<file path="src/rtl/traffic_timer.sv">
// traffic_timer: timing engine for the traffic light controller.
// A clk-to-second prescaler drives a per-light countdown of remaining seconds.
// The FSM selects the next phase through one-hot light_cnt_init and watches
// second_cnt_pre_last / light_cnt_last to time its transitions.
//
// Ports:
//   clk                  in   rising-edge clock
//   rst                  in   synchronous active-high reset (priority over en)
//   en                   in   run enable; low holds the timer idle
//   light_cnt_init       in   one-hot next-phase select (0 green, 1 yellow, 2 red)
//   dur_green/yellow/red in   runtime phase durations (RUNTIME_DUR_EN only)
//   second_cnt_pre_last  out  en & prescaler one cycle before its wrap
//   light_cnt_last       out  remaining-seconds counter is at zero
//   sec_tick             out  en & prescaler at its wrap value
//   light_cnt            out  remaining seconds - 1
//
// Build option: define RUNTIME_DUR_EN to take phase durations from the
// dur_* inputs instead of the *_SEC parameters.
module traffic_timer #(
    parameter int unsigned CLK_PER_SEC       = 50_000_000,
    parameter int unsigned LIGHT_STATE_WIDTH = 3,
    parameter int unsigned SEC_W             = 8,
    parameter int unsigned GREEN_SEC         = 30,
    parameter int unsigned YELLOW_SEC        = 3,
    parameter int unsigned RED_SEC           = 20
) (
    input  logic                         clk,
    input  logic                         rst,
    input  logic                         en,
    input  logic [LIGHT_STATE_WIDTH-1:0] light_cnt_init,
`ifdef RUNTIME_DUR_EN
    input  logic [SEC_W-1:0]             dur_green,
    input  logic [SEC_W-1:0]             dur_yellow,
    input  logic [SEC_W-1:0]             dur_red,
`endif
    output logic                         second_cnt_pre_last,
    output logic                         light_cnt_last,
    output logic                         sec_tick,
    output logic [SEC_W-1:0]             light_cnt
);

    localparam int unsigned CNT_W = $clog2(CLK_PER_SEC);
    localparam logic [CNT_W-1:0] SEC_LAST = CNT_W'(CLK_PER_SEC - 1);
    localparam logic [CNT_W-1:0] SEC_PRE  = CNT_W'(CLK_PER_SEC - 2);

    typedef enum logic [1:0] {
        SEL_GREEN  = 2'd0,
        SEL_YELLOW = 2'd1,
        SEL_RED    = 2'd2
    } sel_t;

    logic [CNT_W-1:0] sec_cnt, sec_cnt_nxt;
    logic [SEC_W-1:0] light_cnt_nxt;
    sel_t             sel, sel_nxt;
    logic [SEC_W-1:0] dur_g, dur_y, dur_r;
    logic [SEC_W-1:0] reload_green, reload_sel;

    // Phase durations, already truncated to SEC_W bits.
`ifdef RUNTIME_DUR_EN
    assign dur_g = dur_green;
    assign dur_y = dur_yellow;
    assign dur_r = dur_red;
`else
    assign dur_g = SEC_W'(GREEN_SEC);
    assign dur_y = SEC_W'(YELLOW_SEC);
    assign dur_r = SEC_W'(RED_SEC);
`endif

    // Reload value is duration-1, with a zero duration treated as one second.
    function automatic logic [SEC_W-1:0] reload_of(input logic [SEC_W-1:0] dur);
        return (dur == '0) ? '0 : dur - SEC_W'(1);
    endfunction

    // Reload for the currently selected phase.
    always_comb begin
        reload_green = reload_of(dur_g);
        case (sel)
            SEL_YELLOW: reload_sel = reload_of(dur_y);
            SEL_RED:    reload_sel = reload_of(dur_r);
            default:    reload_sel = reload_green;
        endcase
    end

    // Next-state: prescaler, phase countdown and phase select.
    always_comb begin
        sec_cnt_nxt   = '0;
        light_cnt_nxt = reload_green;
        sel_nxt       = SEL_GREEN;
        if (en) begin
            sec_cnt_nxt   = (sec_cnt == SEC_LAST) ? '0 : sec_cnt + CNT_W'(1);
            light_cnt_nxt = light_cnt;
            sel_nxt       = sel;
            // Tick edge: count down, reload from the sel held before this edge.
            if (sec_cnt == SEC_LAST) begin
                light_cnt_nxt = (light_cnt == '0) ? reload_sel : light_cnt - SEC_W'(1);
            end
            // Lowest set init bit wins.
            if (light_cnt_init[0]) begin
                sel_nxt = SEL_GREEN;
            end else if (light_cnt_init[1]) begin
                sel_nxt = SEL_YELLOW;
            end else if (light_cnt_init[2]) begin
                sel_nxt = SEL_RED;
            end
        end
    end

    // State registers.
    always_ff @(posedge clk) begin
        if (rst) begin
            sec_cnt   <= '0;
            light_cnt <= reload_green;
            sel       <= SEL_GREEN;
        end else begin
            sec_cnt   <= sec_cnt_nxt;
            light_cnt <= light_cnt_nxt;
            sel       <= sel_nxt;
        end
    end

    // Status decodes returned to the FSM.
    assign second_cnt_pre_last = en & (sec_cnt == SEC_PRE);
    assign sec_tick            = en & (sec_cnt == SEC_LAST);
    assign light_cnt_last      = (light_cnt == '0);

endmodule

</file>
<file path="config.mk">
export PLATFORM = asap7
export DESIGN_NAME = traffic_timer
export DESIGN_NICKNAME = d
export VERILOG_FILES = /design/src/rtl/traffic_timer.sv
export SDC_FILE = /design/constraint.sdc
export NUM_CORES = 1
export LEC_CHECK = 0
export BUFFER_PORTS_ARGS = -buffer_cell BUFx4_ASAP7_75t_R
export CAP_MARGIN = 0
export CORE_ASPECT_RATIO = 1.25
export CORE_MARGIN = 1.5
export CORE_UTILIZATION = 32
export CORNER = BC
export DETAILED_ROUTE_END_ITERATION = 10
export SETUP_SLACK_MARGIN = 10.0
export SLEW_MARGIN = 20
export SYNTH_ARGS = -nofsm -noshare
export SYNTH_HDL_FRONTEND = slang
export SYNTH_SLANG_ARGS = --single-unit
</file>
<file path="constraint.sdc">
# times in ps, capacitances in fF
create_clock -name clk -period 210 [get_ports clk]
set_input_delay 42 -clock clk [delete_from_list [all_inputs] [get_ports clk]]
set_output_delay 42 -clock clk [all_outputs]
set_load 1 [all_outputs]
</file>
==> impl_metrics.ini, run 1 <==
[outcome]
status = finished with violations
violations = setup timing

[clocking]
cts_inserted_buffers = 5
cts-root-buf = BUFx2
clockBufferDepth = 2
clk_pin_slew_ps = 27
clock-sinks = 36
htree_levels = 2
cts_tree = built
hold_buffers = 0
clk_latency_ps = 39

[setup_path]
worstPathMaxFanout = 2
critical_path.top_delay_family = simple AND/OR/NAND/NOR gates
crit_buf_inv = 1
r2r_setup_slack_ps = 2
path_cells = OR4x1 > OR4x1 > OR4x1 > NOR2x1 > BUFx4f
reg2reg_from = sec_cnt[15]
start_kind = flip-flop
slowest_stage = DFFHQNx1
reg2reg_to = sec_cnt[24]
endpoint_kind = output port
max_stage_delay_ps = 42
reg2reg_depth = 6
cp_data_arrival_time_ps = 199
required_ps = 168
path_common_cell = OR4x1
crit_type = flip-flop to output port

[synthesis]
synth_area_leaders = DFFHQNx1 41%, AND3x1 6.8%, NAND2x1 6.2%
avgSynthCellArea_um2 = 0.135
ys_seq_area_share_pct = 41.0
ys_ff_latch = 36
synth_nets = 196
synth_cell_types = 32
syn_inst = 190
yosys.area.top_type = DFFHQNx1
synth_top_area_share_pct = 41.0
ys_warn_count = 1
syn_area_um2 = 25.6

[floorplan]
die_w_um = 11
num_rows = 36
core_um2 = 77.2
die_area_um2 = 143
pin_count = 17
die_h_um = 13
initial_core_util_pct = 33.2

[cells_and_area]
n_fill_cell = 413
diodes = 0
drive_gt1_share_pct = 47.3
layout.nets = 261
multiInputGateArea_um2 = 14.4
finalNonFillerCells = 328
area_growth_pct = 36.4
post-route-util_pct = 45.3
seqCellArea_um2 = 10.5
final_area_um2 = 34.9

[drt]
routed_wl_um = 493
drc = 0
drtAntennaViolNets = 0
avgRoutedWirePerCell_um = 1.50
drt_iter0_drc = 62
viasPerCell = 5.78
vias = 1897
first_pass_iters = 2

[placed_design]
place_hpwl_um = 340
place_ws_ps = -3.77
numPortBuffers = 16
routabilityCongestion = 0.516
place_inst = 296
dpl_cell_area_um2 = 31.2

[timing]
finalSetupViolCount = 2
worst_slack_ps = -30.7
clock_skew_ps = 3.98
tns_ps = -60.3
tightest_slew_ps = 42.4
finalCritPeriodShare_pct = 115
hold_violations = 0
slew_headroom_pct = 86.7
rsz0062_at_grt = yes
period_minus_slack_ps = 241
fmax_mhz = 4150
drv_slew = 0

[worst_hold_path]
worstHoldEndpoint = sec_cnt[1]
min_path_cells = 2
min_from = en
hp-class = input port to flip-flop

[global_routing]
grt_max_degree = 13
grt_pass1_wl_um = 811
grt_pass1_vias = 1867
overflow = 0
track_usage_pct = 4.30

[power]
power_leakage_nw = 26.2
vdd_drop_max_mv = 3.12
powerDensity_nw_per_um2 = 12800

[flow_run]
drv_cap = 0
==> metal layers <==
metal,up-vias,track usage (%),part of all wire [%],wire (µm)
M1,792,-,-,-
M2,1035,8.87,41,201
M3,60,9.35,53,259
M4,10,1.50,4.7,23
M5,0,0.991,1.8,9
M6,0,0,0,0
M7,-,0,0,0
==> logic make-up (layout without fill, tap and decap cells) <==
kind of cell | count (synthesis) | in the layout | share of synthesized area [%]
and+or+nand+nor | 89 | 89 | 32.7
DFF | 36 | 36 | 41.0
AOI/OAI and AO/OA | 32 | 33 | 14.6
buffers and inverters | 24 | 89 | 5.92
xor gates and xnor gates | 9 | 9 | 5.69
==> synth_stat cells <==
master	instances
XNOR2x1	1
OR4x1	7
XNOR2x2	2
OR5x1	5
AO32x1	1
AO33x2	1
AND2x4	1
AND3x1	20
XOR2x2	6
OA31x2	1
OA21x2	4
BUFx3	4
OR3x1	8
INVx1	15
OR3x2	1
AOI22x1	1
OR3x4	2
AND4x1	4
NAND2x1	18
AO21x1	5
OAI21x1	8
BUFx6f	2
AOI21x1	7
OA211x2	3
AOI211x1	1
DFFHQNx1	36
OR2x2	5
OR4x2	2
AND2x2	11
NOR2x1	4
NOR3x1	1
BUFx2	3
==> placed cells by master, fill, tap and decap left out, types with 5 or more instances in the layout <==
cell / netlist / layout
AND2x2: 11 / 8
AND3x1: 20 / 20
AO21x1: 5 / 5
AOI21x1: 7 / 7
BUFx2: 3 / 6
BUFx3: 4 / 41
BUFx4: 0 / 14
BUFx6f: 2 / 9
DFFHQNx1: 36 / 35
INVx1: 15 / 15
NAND2x1: 18 / 16
OAI21x1: 8 / 8
OR3x1: 8 / 6
OR4x1: 7 / 7
OR5x1: 5 / 5
XOR2x2: 6 / 6
==> stage by stage <==
| step | total power, W | hold slack (ps) |
|---|---|---|
| 6_report | 0.000447 | 20.9 |
| 5_1_grt | 0.000459 | 19.2 |
| 4_1_cts | 0.000449 | 21.2 |
| 3_5_place_dp | 0.000289 | 40.2 |
| 3_3_place_gp | 0.000289 | 40.2 |
| 2_1_floorplan | 0.000283 | 35.0 |
==> layout make-up <==
cell class / count / share of cell area, %
multi-input cells: 131 / 41.1
flip-flops and latches: 36 / 30.1
repair buffers: 66 / 18.8
well taps: 72 / 6.01
clock buffers: 7 / 1.92
inverters: 15 / 1.88
clock inverters: 1 / 0.209
==> power breakdown <==
group          internal [W]   total, W  switching (W)
sequential         0.000257   0.000258    0.000000811
combinational     0.0000136  0.0000256      0.0000120
clock             0.0000729   0.000163      0.0000905
total              0.000344   0.000447       0.000103
==> repair_timing <==
item,in CTS,in global routing
cloned,3,0
setup buffers,17,4
pin swaps,17,9
setup endpoints to repair,22,29
gates resized for setup,12,7
==> worst max-delay path by stage <==
stage / start / end / cells past startpoint / slack, ps
after floorplan: sec_cnt[12] / sec_tick / 6 / -3
after global placement: sec_cnt[13] / sec_tick / 5 / -2
after detailed placement: sec_cnt[13] / sec_cnt[12] / 5 / -4
after CTS: sec_cnt[13] / sec_tick / 5 / -38
after global routing: sec_cnt[23] / second_cnt_pre_last / 5 / -37
final: sec_cnt[23] / second_cnt_pre_last / 5 / -31
==> flip-flops by register name, indices dropped and copies added (netlist names) <==
register	cells
sec_cnt	26
sel	2
light_cnt	8
Power figures use the tool's default switching activity.
==> inputs of run 2 (changes only) <==
--- a/config.mk
+++ b/config.mk
@@ -12,6 +12,7 @@
 export CORE_UTILIZATION = 32
 export CORNER = BC
 export DETAILED_ROUTE_END_ITERATION = 10
+export RECOVER_POWER = 25
 export SETUP_SLACK_MARGIN = 10.0
 export SLEW_MARGIN = 20
 export SYNTH_ARGS = -nofsm -noshare
==> run 2 against run 1 <==
- final cell count unchanged
- sequential cell count stayed put
- non-clock buffer count is the same
- highest routed layer unchanged
- global-route usage stayed put
- the run still ends with setup timing unresolved
- die area unchanged
- via count unchanged
- sequential power barely moved
- sequential share of layout area barely moved
- routed wire length did not move
- maximum frequency unchanged
==> impl_metrics.ini, run 2 (synthesis results as in run 1) <==
[floorplan]
die_area_um2 = 143
num_rows = 36
pin_count = 17
die_h_um = 13
core_um2 = 77.2
initial_core_util_pct = 33.2
die_w_um = 11

[placed_design]
numPortBuffers = 16
place_hpwl_um = 340
routabilityCongestion = 0.516

[drt]
viasPerCell = 5.78
vias = 1897
dr_wl_m3_um = 259
avgRoutedWirePerCell_um = 1.50
drt-m2-wl_um = 201
drt_iter0_drc = 62
drtAntennaViolNets = 0
first_pass_iters = 2
route.m4.wl_um = 23
drc = 0
routed_wl_um = 493

[cells_and_area]
layout.nets = 261
mostFrequentLayoutCells = 39 x BUFx3, 35 x DFFHQNx1, 20 x AND3x1
largest_registers = sec_cnt (26), light_cnt (8), sel (2)
diodes = 0
drive_gt1_share_pct = 47.3
n_fill_cell = 414
area_growth_pct = 36.3
final_common_cell = BUFx3
largest_reg_flops = 26
regMostFlops = sec_cnt

[clocking]
cts_inserted_buffers = 5
clk_latency_ps = 39
htree_levels = 2
clock-sinks = 36
hold_buffers = 0
clockBufferDepth = 2
cts-root-buf = BUFx2
clk_pin_slew_ps = 27
cts_tree = built

[timing]
clock_skew_ps = 3.98
fmax_mhz = 4150
hold_violations = 0
finalSetupViolCount = 2
tns_ps = -60.3
period_minus_slack_ps = 241
worst_slack_ps = -30.7
rsz0062_at_grt = yes
drv_slew = 0
tightest_slew_ps = 42.6
slew_headroom_pct = 86.7
finalCritPeriodShare_pct = 115

[global_routing]
track_usage_pct = 4.30
grt_max_degree = 13
grt_pass1_wl_um = 811
grt_pass1_vias = 1867
overflow = 0

[power]
swShare_pct = 23.1
vdd_drop_max_mv = 3.12
p_switching_w = 0.000103
finalPower_w = 0.000447
p_int_w = 0.000344
powerDensity_nw_per_um2 = 12800
power.share.clock_pct = 36.6
power_leakage_nw = 26.2
p_comb_share_pct = 5.7
p_seq_share_pct = 57.8

[setup_path]
cp_data_arrival_time_ps = 199
path_common_cell = OR4x1
max_stage_delay_ps = 42
path_cells = OR4x1 > OR4x1 > OR4x1 > NOR2x1 > BUFx4f
required_ps = 168
r2r_setup_slack_ps = 2
endpoint_kind = output port
start_kind = flip-flop
crit_type = flip-flop to output port
slowest_stage = DFFHQNx1
worstPathMaxFanout = 2

[flow_run]
drv_cap = 0

[outcome]
status = finished with violations
violations = setup timing

[worst_hold_path]
hp-class = input port to flip-flop
## run 2: layout make-up
type	count	area, µm²	area share [%]
inverter	15	0.656	1.88
sequential	36	10.5	30.1
timing repair buffer	66	6.53	18.7
clock buffer	7	0.671	1.92
clock inverter	1	0.0729	0.209
tap	72	2.10	6.02
multi-input combinational	131	14.4	41.1
## run 2: worst max-delay path, delay by kind of cell (launching register included)
family	cells	cell delay, ps
buffers and inverters	1	13
DFF	1	42
and+or+nand+nor	4	103
## run 2: routing by layer
layer / global-route usage (%) / part of all wire (%)
M2: 8.87 / 41
M3: 9.35 / 53
M4: 1.50 / 4.7
M5: 0.991 / 1.8
M6: 0 / 0
M7: 0 / 0
## run 2: repair_timing
action / in CTS / in global routing
gates cloned: 3 / 0
endpoints found under the hold margin: 0 / 0
setup buffers: 17 / 4
setup endpoints to repair: 22 / 29
gates resized for setup: 12 / 7
pin swaps: 17 / 9
## run 2: worst paths after layout
path                     from  cells after the start                   to
hold reg to reg    sec_cnt[6]                      2           sec_cnt[6]
setup reg to reg  sec_cnt[15]                      6          sec_cnt[24]
hold / removal             en                      2           sec_cnt[1]
setup / recovery  sec_cnt[23]                      5  second_cnt_pre_last
## run 2: power by group through the flow
stage | clock (W) | combinational [W] | sequential, W
2_1_floorplan | 0 | 0.0000135 | 0.000269
3_3_place_gp | 0 | 0.0000202 | 0.000269
3_5_place_dp | 0 | 0.0000203 | 0.000269
4_1_cts | 0.000166 | 0.0000246 | 0.000258
5_1_grt | 0.000173 | 0.0000264 | 0.000258
6_report | 0.000163 | 0.0000253 | 0.000258
## run 2: per-stage QoR
stage / hold slack [ps] / area (µm²) / setup slack, ps / util (%) / instances
2_1_floorplan: 35.0 / 25.9 / -3.29 / - / 190
3_3_place_gp: 40.2 / 31.2 / -2.05 / 40.4 / 296
3_5_place_dp: 40.2 / 31.2 / -3.77 / 40.4 / 296
4_1_cts: 21.2 / 34.3 / -38.3 / 44.4 / 324
5_1_grt: 19.2 / 34.9 / -37.4 / 45.2 / 328
6_report: 20.9 / 34.9 / -30.7 / 45.2 / 328
==> inputs of run 3 (changes only) <==
--- a/config.mk
+++ b/config.mk
@@ -7,13 +7,17 @@
 export LEC_CHECK = 0
 export BUFFER_PORTS_ARGS = -buffer_cell BUFx4_ASAP7_75t_R
 export CAP_MARGIN = 0
+export CELL_PAD_IN_SITES_DETAIL_PLACEMENT = 1
+export CELL_PAD_IN_SITES_GLOBAL_PLACEMENT = 1
 export CORE_ASPECT_RATIO = 1.25
 export CORE_MARGIN = 1.5
 export CORE_UTILIZATION = 32
 export CORNER = BC
 export DETAILED_ROUTE_END_ITERATION = 10
+export PLACE_DENSITY_LB_ADDON = 0.1
 export RECOVER_POWER = 25
 export SETUP_SLACK_MARGIN = 10.0
+export SKIP_CTS_REPAIR_TIMING = 1
 export SLEW_MARGIN = 20
 export SYNTH_ARGS = -nofsm -noshare
 export SYNTH_HDL_FRONTEND = slang
==> run 3 against run 2 <==
- the run still ends with setup timing unresolved
- die area unchanged
- via count fell by 2.1%
- final area down 2.7%
- maximum frequency shrank 2.4%
- largest power group unchanged
==> impl_metrics.ini, run 3 (synthesis results as in run 1) <==
[outcome]
status = finished with violations
violations = setup timing

[clocking]
clk_latency_ps = 38
cts_tree = built
cts_inserted_buffers = 5
cts-root-buf = BUFx2
htree_levels = 2
clk_pin_slew_ps = 25
clock-sinks = 36
clockBufferDepth = 2

[floorplan]
die_area_um2 = 143
die_h_um = 13
core_um2 = 77.2
pin_count = 17
initial_core_util_pct = 33.2
num_rows = 36
die_w_um = 11

[setup_path]
cp_data_arrival_time_ps = 205
reg2reg_to = light_cnt[5]
path_cells = OR5x1 > OR5x1 > NOR3x2 > AND2x4 > BUFx6f
reg2reg_depth = 7
start_kind = flip-flop
startpoint = sec_cnt[13]
reg2reg_from = sec_cnt[13]
worstPathMaxFanout = 3
crit_type = flip-flop to output port
slowest_stage = OR5x1
max_stage_delay_ps = 45
required_ps = 168
endpoint_kind = output port
r2r_setup_slack_ps = -7
path_common_cell = OR5x1

[cells_and_area]
mostFrequentLayoutCells = 41 x BUFx3, 36 x DFFHQNx1, 20 x AND3x1
regMostFlops = sec_cnt
diodes = 0
area_growth_pct = 32.7
largest_reg_flops = 26
largest_registers = sec_cnt (26), light_cnt (8), sel (2)
layout.nets = 257
final_common_cell = BUFx3
drive_gt1_share_pct = 45.0

[power]
power_leakage_nw = 24.9
vdd_drop_max_mv = 2.84
powerDensity_nw_per_um2 = 12500

[drt]
vias = 1857
first_pass_iters = 2
drc = 0
drtAntennaViolNets = 0
drt_iter0_drc = 36
avgRoutedWirePerCell_um = 1.69
viasPerCell = 5.75
routed_wl_um = 547

[placed_design]
place_hpwl_um = 394
routabilityCongestion = 0.530
numPortBuffers = 16

[timing]
period_minus_slack_ps = 247
clock_skew_ps = 2.82
drv_slew = 0
tns_ps = -75.6
hold_violations = 0
worst_slack_ps = -36.7
timing.hold.ws_ps = 21.2
tightest_slew_ps = 46.9
rsz0062_at_grt = yes
finalCritPeriodShare_pct = 117
fmax_mhz = 4050
finalSetupViolCount = 7
slew_headroom_pct = 85.3

[worst_hold_path]
worstHoldEndpoint = sec_cnt[1]
hp-class = input port to flip-flop
min_from = en
min_path_cells = 2

[global_routing]
track_usage_pct = 4.55
grt_max_degree = 13
grt_pass1_wl_um = 849
grt_pass1_vias = 1897
overflow = 0

[flow_run]
drv_cap = 0
==> run 3: layout make-up <==
class	instances	area, µm²
fill	490	43.2
multi-input combinational	131	14.1
sequential	36	10.5
timing repair buffer	62	5.98
tap	72	2.10
inverter	15	0.656
clock buffer	7	0.598
==> run 3: layer usage <==
layer | part of all wire [%] | vias to the layer above | wire length [µm] | global-route usage [%]
M1 | - | 781 | - | -
M2 | 40 | 1020 | 220 | 8.58
M3 | 53 | 43 | 289 | 10.3
M4 | 4.4 | 13 | 24 | 1.61
M5 | 2.4 | 0 | 13 | 1.46
M6 | 0 | 0 | 0 | 0
M7 | 0 | - | 0 | 0
==> run 3: critical path, delay by kind of cell (launching register included) <==
kind / cells / cell delay [ps]
simple gates: 4 / 114
flops: 1 / 41
buf+inv: 1 / 11
==> run 3: metrics by stage <==
step / util (%) / total power, W / cells / area [µm²] / setup WS, ps
floorplan: - / 0.000283 / 190 / 25.9 / -3.29
detailed placement: 40.5 / 0.000290 / 297 / 31.3 / -2.38
global route: 44.0 / 0.000437 / 323 / 34.0 / -44.0
finish: 44.0 / 0.000425 / 323 / 34.0 / -36.7
CTS: 41.3 / 0.000425 / 304 / 31.9 / -39.5
global placement: 40.5 / 0.000290 / 297 / 31.3 / 0.219
==> run 3: worst max-delay path by stage <==
stage	endpoint	slack (ps)	cells after the start
after CTS	sec_tick	-40	5
final	sec_tick	-37	5
after floorplan	sec_tick	-3	6
after detailed placement	sec_cnt[24]	-2	5
after global routing	sec_tick	-44	5
after global placement	sec_cnt[24]	0.2	5
==> run 3: power breakdown <==
part | internal (W) | switching [W]
clock network | 0.0000551 | 0.0000883
registers | 0.000257 | 0.000000821
logic | 0.0000116 | 0.0000117
